<file path="config.mk">
export PLATFORM = asap7
export DESIGN_NAME = rs232_tx_arbiter
export DESIGN_NICKNAME = d
export VERILOG_FILES = /design/src/rtl/rs232_tx_arbiter_pkg.sv /design/src/rtl/rs232_tx_arbiter_rr_pick.sv /design/src/rtl/rs232_tx_arbiter.sv
export SDC_FILE = /design/constraint.sdc
export NUM_CORES = 1
export LEC_CHECK = 0
export BUFFER_PORTS_ARGS = -buffer_cell BUFx2_ASAP7_75t_R
export CAP_MARGIN = 20
export CORE_ASPECT_RATIO = 1.2
export CORE_MARGIN = 1
export CORE_UTILIZATION = 63
export CORNER = BC
export CTS_BUF_LIST = BUFx2_ASAP7_75t_R
export CTS_CLUSTER_DIAMETER = 15
export DETAILED_ROUTE_END_ITERATION = 10
export PLACE_DENSITY_LB_ADDON = 0.05
export REMOVE_ABC_BUFFERS = 1
export SYNTH_ARGS = -nofsm -noshare
export SYNTH_HDL_FRONTEND = slang
export SYNTH_SLANG_ARGS = --single-unit
</file>
<file path="constraint.sdc">
# times in ps, capacitances in fF
create_clock -name clock -period 640 [get_ports clock]
set_input_delay 64 -clock clock [delete_from_list [all_inputs] [get_ports clock]]
set_output_delay 64 -clock clock [all_outputs]
set_load 0.5 [all_outputs]
</file>
<file path="src/rtl/rs232_tx_arbiter_pkg.sv">
// rs232_tx_arbiter_pkg
// Shared definitions for the RS232 transmitter arbiter: FSM state encoding,
// bit positions inside timeout_err, and the timeout counter width helper.
// No ports (package).
package rs232_tx_arbiter_pkg;

  typedef enum logic [1:0] {
    ST_IDLE      = 2'b00,
    ST_SEND      = 2'b01,
    ST_WAIT_ACC  = 2'b10,
    ST_WAIT_DONE = 2'b11
  } state_t;

  localparam int ERR_ACCEPT = 0;
  localparam int ERR_HOLD   = 1;

  // One counter serves both timeouts, so it is sized for the larger one.
  function automatic int cnt_width(input int a, input int b);
    int m;
    m = (a > b) ? a : b;
    return (m > 2) ? $clog2(m) : 1;
  endfunction

endpackage

</file>
<file path="src/rtl/rs232_tx_arbiter_rr_pick.sv">
// rr_pick
// Combinational round-robin priority encoder. Scans the request vector
// starting one position above ptr, wrapping at N-1, and reports the first
// set bit.
// Ports:
//   req    in  N   request vector
//   ptr    in  IW  index of the most recently served requester
//   onehot out N   one-hot winner (0 when nothing requested)
//   idx    out IW  winner index (0 when nothing requested)
//   any    out 1   at least one request present
module rr_pick #(
  parameter int N  = 4,
  parameter int IW = (N > 1) ? $clog2(N) : 1
) (
  input  logic [N-1:0]  req,
  input  logic [IW-1:0] ptr,
  output logic [N-1:0]  onehot,
  output logic [IW-1:0] idx,
  output logic          any
);

  logic [IW-1:0] cand;

  always_comb begin
    onehot = '0;
    idx    = '0;
    any    = 1'b0;
    cand   = '0;
    for (int k = 1; k <= N; k++) begin
      cand = IW'((int'(ptr) + k) % N);
      if (!any && req[cand]) begin
        any          = 1'b1;
        idx          = cand;
        onehot[cand] = 1'b1;
      end
    end
  end

endmodule

</file>
<file path="src/rtl/rs232_tx_arbiter.sv">
// rs232_tx_arbiter
// Shares one RS232 byte transmitter among NUM_REQ byte-stream requesters.
// The grant is held for a whole packet (closed by req_last) so packets never
// interleave on the line. Watchdogs revoke the grant when the transmitter
// never accepts a load or the owner stalls mid-packet.
// Ports:
//   clock, reset          clock, asynchronous active-high reset
//   req_valid/req_last    per-requester byte available / final byte of packet
//   req_data              flattened bytes, requester i on [8i+7:8i]
//   req_ready             one-cycle pulse: byte taken from requester i
//   tx_data/tx_start      byte and one-cycle load pulse to the transmitter
//   tx_busy               transmitter is shifting a frame
//   grant                 one-hot owner, 0 when idle
//   timeout_err           pulse: [0] accept timeout, [1] hold timeout
//
// state        | meaning
// ST_IDLE      | no owner; arbitrate among valid requesters
// ST_SEND      | owner held; load its next byte once transmitter is free
// ST_WAIT_ACC  | byte loaded; wait for tx_busy to rise (accept watchdog)
// ST_WAIT_DONE | frame shifting; wait for tx_busy to fall
module rs232_tx_arbiter
  import rs232_tx_arbiter_pkg::*;
#(
  parameter int NUM_REQ        = 4,
  parameter int ACCEPT_TIMEOUT = 16,
  parameter int HOLD_TIMEOUT   = 1_000_000
) (
  input  logic                 clock,
  input  logic                 reset,
  input  logic [NUM_REQ-1:0]   req_valid,
  input  logic [NUM_REQ*8-1:0] req_data,
  input  logic [NUM_REQ-1:0]   req_last,
  output logic [NUM_REQ-1:0]   req_ready,
  output logic [7:0]           tx_data,
  output logic                 tx_start,
  input  logic                 tx_busy,
  output logic [NUM_REQ-1:0]   grant,
  output logic [1:0]           timeout_err
);

  localparam int IW = (NUM_REQ > 1) ? $clog2(NUM_REQ) : 1;
  localparam int CW = cnt_width(ACCEPT_TIMEOUT, HOLD_TIMEOUT);
  localparam logic [CW-1:0] ACC_LAST  = CW'(ACCEPT_TIMEOUT - 1);
  localparam logic [CW-1:0] HOLD_LAST = CW'(HOLD_TIMEOUT - 1);
  localparam logic [IW-1:0] PTR_RST   = IW'(NUM_REQ - 1);

  state_t             state;
  logic [IW-1:0]      ptr;
  logic [IW-1:0]      gidx;
  logic [CW-1:0]      cnt;
  logic               last_q;

  logic [NUM_REQ-1:0] pick_onehot;
  logic [IW-1:0]      pick_idx;
  logic               pick_any;

  logic [7:0]         sel_data;
  logic               sel_valid;
  logic               sel_last;

  rr_pick #(.N(NUM_REQ), .IW(IW)) u_pick (
    .req    (req_valid),
    .ptr    (ptr),
    .onehot (pick_onehot),
    .idx    (pick_idx),
    .any    (pick_any)
  );

  always_comb begin
    sel_data = '0;
    for (int i = 0; i < NUM_REQ; i++)
      if (gidx == IW'(i)) sel_data = req_data[8*i +: 8];
  end

  assign sel_valid = req_valid[gidx];
  assign sel_last  = req_last[gidx];

  always_ff @(posedge clock or posedge reset) begin
    if (reset) begin
      state       <= ST_IDLE;
      ptr         <= PTR_RST;
      gidx        <= '0;
      cnt         <= '0;
      last_q      <= 1'b0;
      grant       <= '0;
      req_ready   <= '0;
      tx_start    <= 1'b0;
      tx_data     <= '0;
      timeout_err <= '0;
    end else begin
      req_ready   <= '0;
      tx_start    <= 1'b0;
      timeout_err <= '0;
      case (state)
        ST_IDLE: begin
          if (pick_any) begin
            grant <= pick_onehot;
            gidx  <= pick_idx;
            ptr   <= pick_idx;
            cnt   <= '0;
            state <= ST_SEND;
          end
        end
        ST_SEND: begin
          // A frame started by someone else freezes both loading and the
          // hold watchdog until the line is free again.
          if (!tx_busy) begin
            if (sel_valid) begin
              tx_data         <= sel_data;
              tx_start        <= 1'b1;
              req_ready[gidx] <= 1'b1;
              last_q          <= sel_last;
              cnt             <= '0;
              state           <= ST_WAIT_ACC;
            end else if (cnt == HOLD_LAST) begin
              timeout_err[ERR_HOLD] <= 1'b1;
              grant                 <= '0;
              cnt                   <= '0;
              state                 <= ST_IDLE;
            end else if (cnt != '1) begin
              cnt <= cnt + 1'b1;
            end
          end
        end
        ST_WAIT_ACC: begin
          if (tx_busy) begin
            cnt   <= '0;
            state <= ST_WAIT_DONE;
          end else if (cnt == ACC_LAST) begin
            // The byte was already handed off via req_ready; it is dropped.
            timeout_err[ERR_ACCEPT] <= 1'b1;
            grant                   <= '0;
            cnt                     <= '0;
            state                   <= ST_IDLE;
          end else if (cnt != '1) begin
            cnt <= cnt + 1'b1;
          end
        end
        ST_WAIT_DONE: begin
          if (!tx_busy) begin
            cnt <= '0;
            if (last_q) begin
              grant <= '0;
              state <= ST_IDLE;
            end else begin
              state <= ST_SEND;
            end
          end
        end
        default: state <= ST_IDLE;
      endcase
    end
  end

endmodule
</file>
Word level (Yosys, flattened, before mapping)

Index checks and enable logic that the tools add are counted.
Widths: inputs -> output; s select.

Register bits: 46
Bits in latches: 0
Memory bits (writable): 0
ROM bits: 0
Input port bits: 43
Logic and storage cells: 144
Memories kept: 0

Add/subtract/negate cells: 5
Multiply operators: 0
Divide/modulo/power cells: 0
$lt $le $gt $ge: 10
Eq/ne operators: 19
Shift-type cells: 0
Muxes and demuxes: 78
Bitwise gates (word level): 4
Reductions and logical operators: 18

Operators with widths:

| kind                  | count |
|---|---|
| $mux 20               | 8 |
| $pmux 20 s4           | 1 |
| $mux 4                | 15 |
| $mux 8                | 4 |
| $mux 1                | 26 |
| $mux 2                | 11 |
| $add 20x1->20 const B | 1 |
| $eq 20x20->1 const B  | 1 |
| $eq 20x4->1 const B   | 1 |
| $ne 20x20->1 const B  | 1 |
| $ne 2x2->1 const B    | 8 |
| $pmux 4 s4            | 1 |
| $lt 2x3->1 const B    | 5 |
| $bmux 1 s2            | 6 |
| $or 4x4->4            | 3 |
| $demux 1 s2           | 5 |
| $ge 2x1->1 const B    | 5 |
| $eq 2x2->1 const B    | 4 |
| $logic_and 1x1->1     | 8 |
| $pmux 2 s4            | 1 |
| $reduce_and 8->1      | 1 |
| $ne 3x3->1 const B    | 2 |
| $reduce_and 3->1      | 2 |
| $reduce_and 5->1      | 1 |
| 7 further kinds       | 13 |

Logic depth before layout (Yosys ltp)

Depth after elaboration: 15
Depth in mapped cells: 9
Mapped depth without buffers: 6

By module

A second synthesis with hierarchy kept.

Cell total of the unflattened synthesis: 342
Area, all modules: 44.134 um2

By module, submodules not included:

| module           | times used | cells an instance | area an instance (um2) | seq. area each (um2) |
|---|---|---|---|---|
| rs232_tx_arbiter | 1          | 308               | 40.707                 | 17.438 |
| rr_pick          | 1          | 34                | 3.426                  | 0.000 |

Worst setup path before layout

Ideal clock, no wire load.

Kind: in2reg
Start point: in req_valid[1]
End point: reg cnt[9]
Setup time: 14.6 ps
Arrival time: 238.6 ps
Required time: 625.4 ps
Slack: 386.8 ps
Cell stages on the path: 8
Cell sequence: BUFx2 -> OR4x1 -> OA22x2 -> BUFx2 -> OAI21x1 -> OR4x1 -> XOR2x2 -> AND2x2

Cells in the longest elaborated chain, start to end: 14
Elaborated cells on any way between the ends: 25

RTL lines:

| what                         | line                           | text |
|---|---|---|
| start, declared              | rs232_tx_arbiter.sv:30         | `input logic [NUM_REQ-1:0] req_valid,` |
| $bmux 1 s2                   | rs232_tx_arbiter_rr_pick.sv:31 | `if (!any && req[cand]) begin` |
| $mux 1 (implied by the code) | rs232_tx_arbiter_rr_pick.sv:31 |  |
| $mux 1                       | rs232_tx_arbiter_rr_pick.sv:31 |  |
| $logic_not 1->1              | rs232_tx_arbiter_rr_pick.sv:31 |  |
| $logic_and 1x1->1            | rs232_tx_arbiter_rr_pick.sv:31 |  |
| $mux 1                       | rs232_tx_arbiter_rr_pick.sv:31 |  |
| $logic_not 1->1              | rs232_tx_arbiter_rr_pick.sv:31 |  |
| $logic_and 1x1->1            | rs232_tx_arbiter_rr_pick.sv:31 |  |
| $mux 1                       | rs232_tx_arbiter_rr_pick.sv:31 |  |
| $logic_not 1->1              | rs232_tx_arbiter_rr_pick.sv:31 |  |
| $logic_and 1x1->1            | rs232_tx_arbiter_rr_pick.sv:31 |  |
| $mux 1                       | rs232_tx_arbiter_rr_pick.sv:31 |  |
| $ne 2x2->1 (no line)         | n/a                            |  |
| $reduce_and 3->1 (no line)   | n/a                            |  |
| end signal, assigned         | rs232_tx_arbiter.sv:121        | `cnt <= cnt + 1'b1;` |
| end signal, assigned         | rs232_tx_arbiter.sv:136        | `cnt <= cnt + 1'b1;` |
| end, declared                | rs232_tx_arbiter.sv:50         | `logic [CW-1:0] cnt;` |

Parallel ways exist; a longest one is shown, timed or not. The select of a mux whose other input is x is not followed.
A chain may end at the register's enable or synchronous reset.

Worst setup path after layout

Start point: reg cnt[0]
End point: reg cnt[9]

Cells in the longest elaborated chain, start to end: 6
Elaborated cells on any way between the ends: 11

RTL lines:

| what                                          | line                                             | text |
|---|---|---|
| $add 20x1->20 or $ne 20x20->1 (tied branches) | n/a                                              |  |
| $mux 20                                       | rs232_tx_arbiter.sv:120, rs232_tx_arbiter.sv:135 |  |
| $mux 20                                       | rs232_tx_arbiter.sv:115                          | `end else if (cnt == HOLD_LAST) begin` |
| $mux 20                                       | rs232_tx_arbiter.sv:108                          | `if (sel_valid) begin` |
| $mux 20                                       | rs232_tx_arbiter.sv:107                          | `if (!tx_busy) begin` |
| $pmux 20 s4 *                                 | rs232_tx_arbiter.sv:94                           | `case (state)` |

Every way passes the cells marked *; elsewhere a longest branch is shown, timed or not. The select of a mux whose other input is x is not followed.

==> metrics.csv <==
metric,value,unit
maxSlewHeadroom,41.6,%
clkPwrFrac,10.6,%
cap_violations,0,
setup_viol,0,
postCtsSetupRepairBufs,0,
synthTopCellsByArea,"DFFASRHQNx1 40%, OAI21x1 5.9%, NAND2x1 5.4%, AO21x1 5.2%, INVx1 4.6%",
cts_buffer_depth,2,
tightest_slew,187,ps
post-route-util,75.3,%
yosysUniqueCellTypes,34,
syn_to_final_growth,16.4,%
cts.clk_slew.worst_paths,29,ps
p_switching,0.197,mW
dp_hpwl,601,um
crit_required,670,ps
arrival,326,ps
total_leakage_power,23.8,nW
cts_buffers,5,
max_freq,3380,MHz
postCtsHoldBufs,0,
drtIter0Drc,58,
die_area,107,sq um
yosys_warnings,1,
io_pins,62,
drt_wl_total,801,um
grt_overflow,0,
crit_type,register to register,
ys_ff_latch,46,
yosys.area.top_type,DFFASRHQNx1,
startpoint_type,register,
synthCells,333,
status,finished clean,
rows,33,
start_util,64.7,%
finalWorstSetupSlack,344,ps
fin_tns_setup,0,ps
cts_tree,done,
fillers,371,
pre_cts_ws,350,ps
grt_pass1_vias,3237,
grt_max_degree,47,
hp-class,register to register,
timing.final.crit_share,46.3,%
m3WireLength,423,um
layout-drive-gt1-share,31.5,%
pwr-share-comb,53.5,%
core_area,67.4,sq um
async_reset_ff_share,100,%
synthFlopType,DFFASRHQNx1,
yosysTopAreaCellShare,40.0,%
nNetsFinal,467,
clock-sinks,46,
vias,3267,
wl_m4,81,um
place_congestion,0.572,
fin_area,50.7,sq um
synth_area,43.6,sq um
place_area,50.1,sq um
synth_seq_area_share,40.0,%
postRouteAntennaNets,0,
drc,0,
synthTopCellsByCount,"46 x DFFASRHQNx1, 46 x INVx1, 27 x NAND2x1",
end_kind,register,
finalMaxSlewViolations,0,
htreeDepth,2,
drt-vias-per-instance,6.65,
hold_viol,0,
rsz0062_at_grt,false,
io_buffers,61,
die_w,9.59,um
peakVddDrop,2.30,mV
power.density,8970,nW/um^2
avgSynthCellArea,0.131,sq um
first_pass_iters,3,
p_sw_share,43.2,%
grt_pass1_wl,1.37,mm
cts.repair.resized,0,
wl_per_cell,1.63,um
fin_worst_skew,5.11,ps
wl_m2,260,um
antennaDiodeCount,0,
p_seq_share,35.9,%
insertion_delay,41,ps
fp.dieH,11.1,um
cts_root_buffer,BUFx2,
worstPathMaxFanout,18,
fin_hold_ws,39.0,ps
grt_use_total,9.75,%
post-route-min-period,296,ps
p_int,0.258,mW
flip-flops by register name, indices dropped and copies added, names as in the netlist:
name / count
cnt: 20
tx_data: 8
grant: 4
req_ready: 4
gidx: 2
ptr: 2
state: 2
timeout_err: 2
last_q: 1
tx_start: 1
power by group through the flow:
stage / sequential (mW) / clock, mW / combinational, mW
2_1_floorplan: 0.161 / 0 / 0.201
3_3_place_gp: 0.165 / 0 / 0.239
3_5_place_dp: 0.166 / 0 / 0.242
4_1_cts: 0.163 / 0.0486 / 0.243
5_1_grt: 0.166 / 0.0509 / 0.255
6_report: 0.163 / 0.0482 / 0.243
layout make-up:
cell class / count / area, sq um / share of cell area (%)
inverters: 46 / 2.01 / 3.97
repair buffers: 62 / 4.53 / 8.94
flip-flops and latches: 46 / 17.4 / 34.4
tie cells: 46 / 2.01 / 3.97
clock buffers: 6 / 0.437 / 0.863
clock inverters: 2 / 0.117 / 0.230
well taps: 66 / 1.92 / 3.80
multi-input cells: 217 / 22.2 / 43.8
placed cells by master, fill, tap and decap left out, types with 14 or more instances in the layout:
master / n
BUFx2: 67
INVx1: 46
DFFASRHQNx1: 46
TIEHIx1: 46
NAND2x1: 27
AO21x1: 26
OAI21x1: 22
OA21x2: 17
OR2x2: 16
OA211x2: 14
AND3x1: 14
critical path, cell delays in order, from the launching register on:
cell	delay, ps
DFFASRHQNx1	60
OR4x2	43
OR4x1	50
OAI21x1	61
OR4x1	28
XOR2x2	26
AND2x2	14
per-layer routing:
layer / GRT usage (%) / up-vias / share of wire (%)
M7: 0 / - / 0
M5: 2.94 / 0 / 4.5
M1: - / 1272 / -
M4: 4.19 / 43 / 10
M3: 20.8 / 200 / 53
M2: 19.7 / 1752 / 32
M6: 0 / 0 / 0
logic make-up (layout without fill, tap and decap cells):
kind of cell	count (synthesis)	after routing	share of synthesized area, %
compound gates	100	100	25.6
buf+inv	69	116	8.84
xor+xnor	4	4	1.51
other cells	1	46	0.100
flops	46	46	40.0
simple gates	113	113	23.9
metrics by stage:
stage | power [mW] | std cells
2_1_floorplan | 0.362 | 355
3_3_place_gp | 0.405 | 483
3_5_place_dp | 0.409 | 483
4_1_cts | 0.455 | 491
5_1_grt | 0.472 | 491
6_report | 0.455 | 491
worst paths after layout:
kind / start / to / slack (ps) / cells after the start
setup / recovery: cnt[0]$_DFFE_PP0P_ / cnt[9]$_DFFE_PP0P_ / 344 / 6
hold / removal: grant[2]$_DFFE_PP0P_ / grant[2]$_DFFE_PP0P_ / 39 / 1
setup reg to reg: cnt[0]$_DFFE_PP0P_ / cnt[9]$_DFFE_PP0P_ / 344 / 6
hold reg to reg: grant[2]$_DFFE_PP0P_ / grant[2]$_DFFE_PP0P_ / 39 / 1
max in group asynchronous: reset / ptr[1]$_DFFE_PP1P_ / 535 / 3
min in group asynchronous: reset / tx_data[4]$_DFFE_PP0P_ / 50 / 3
(Power assumes the default switching activity.)
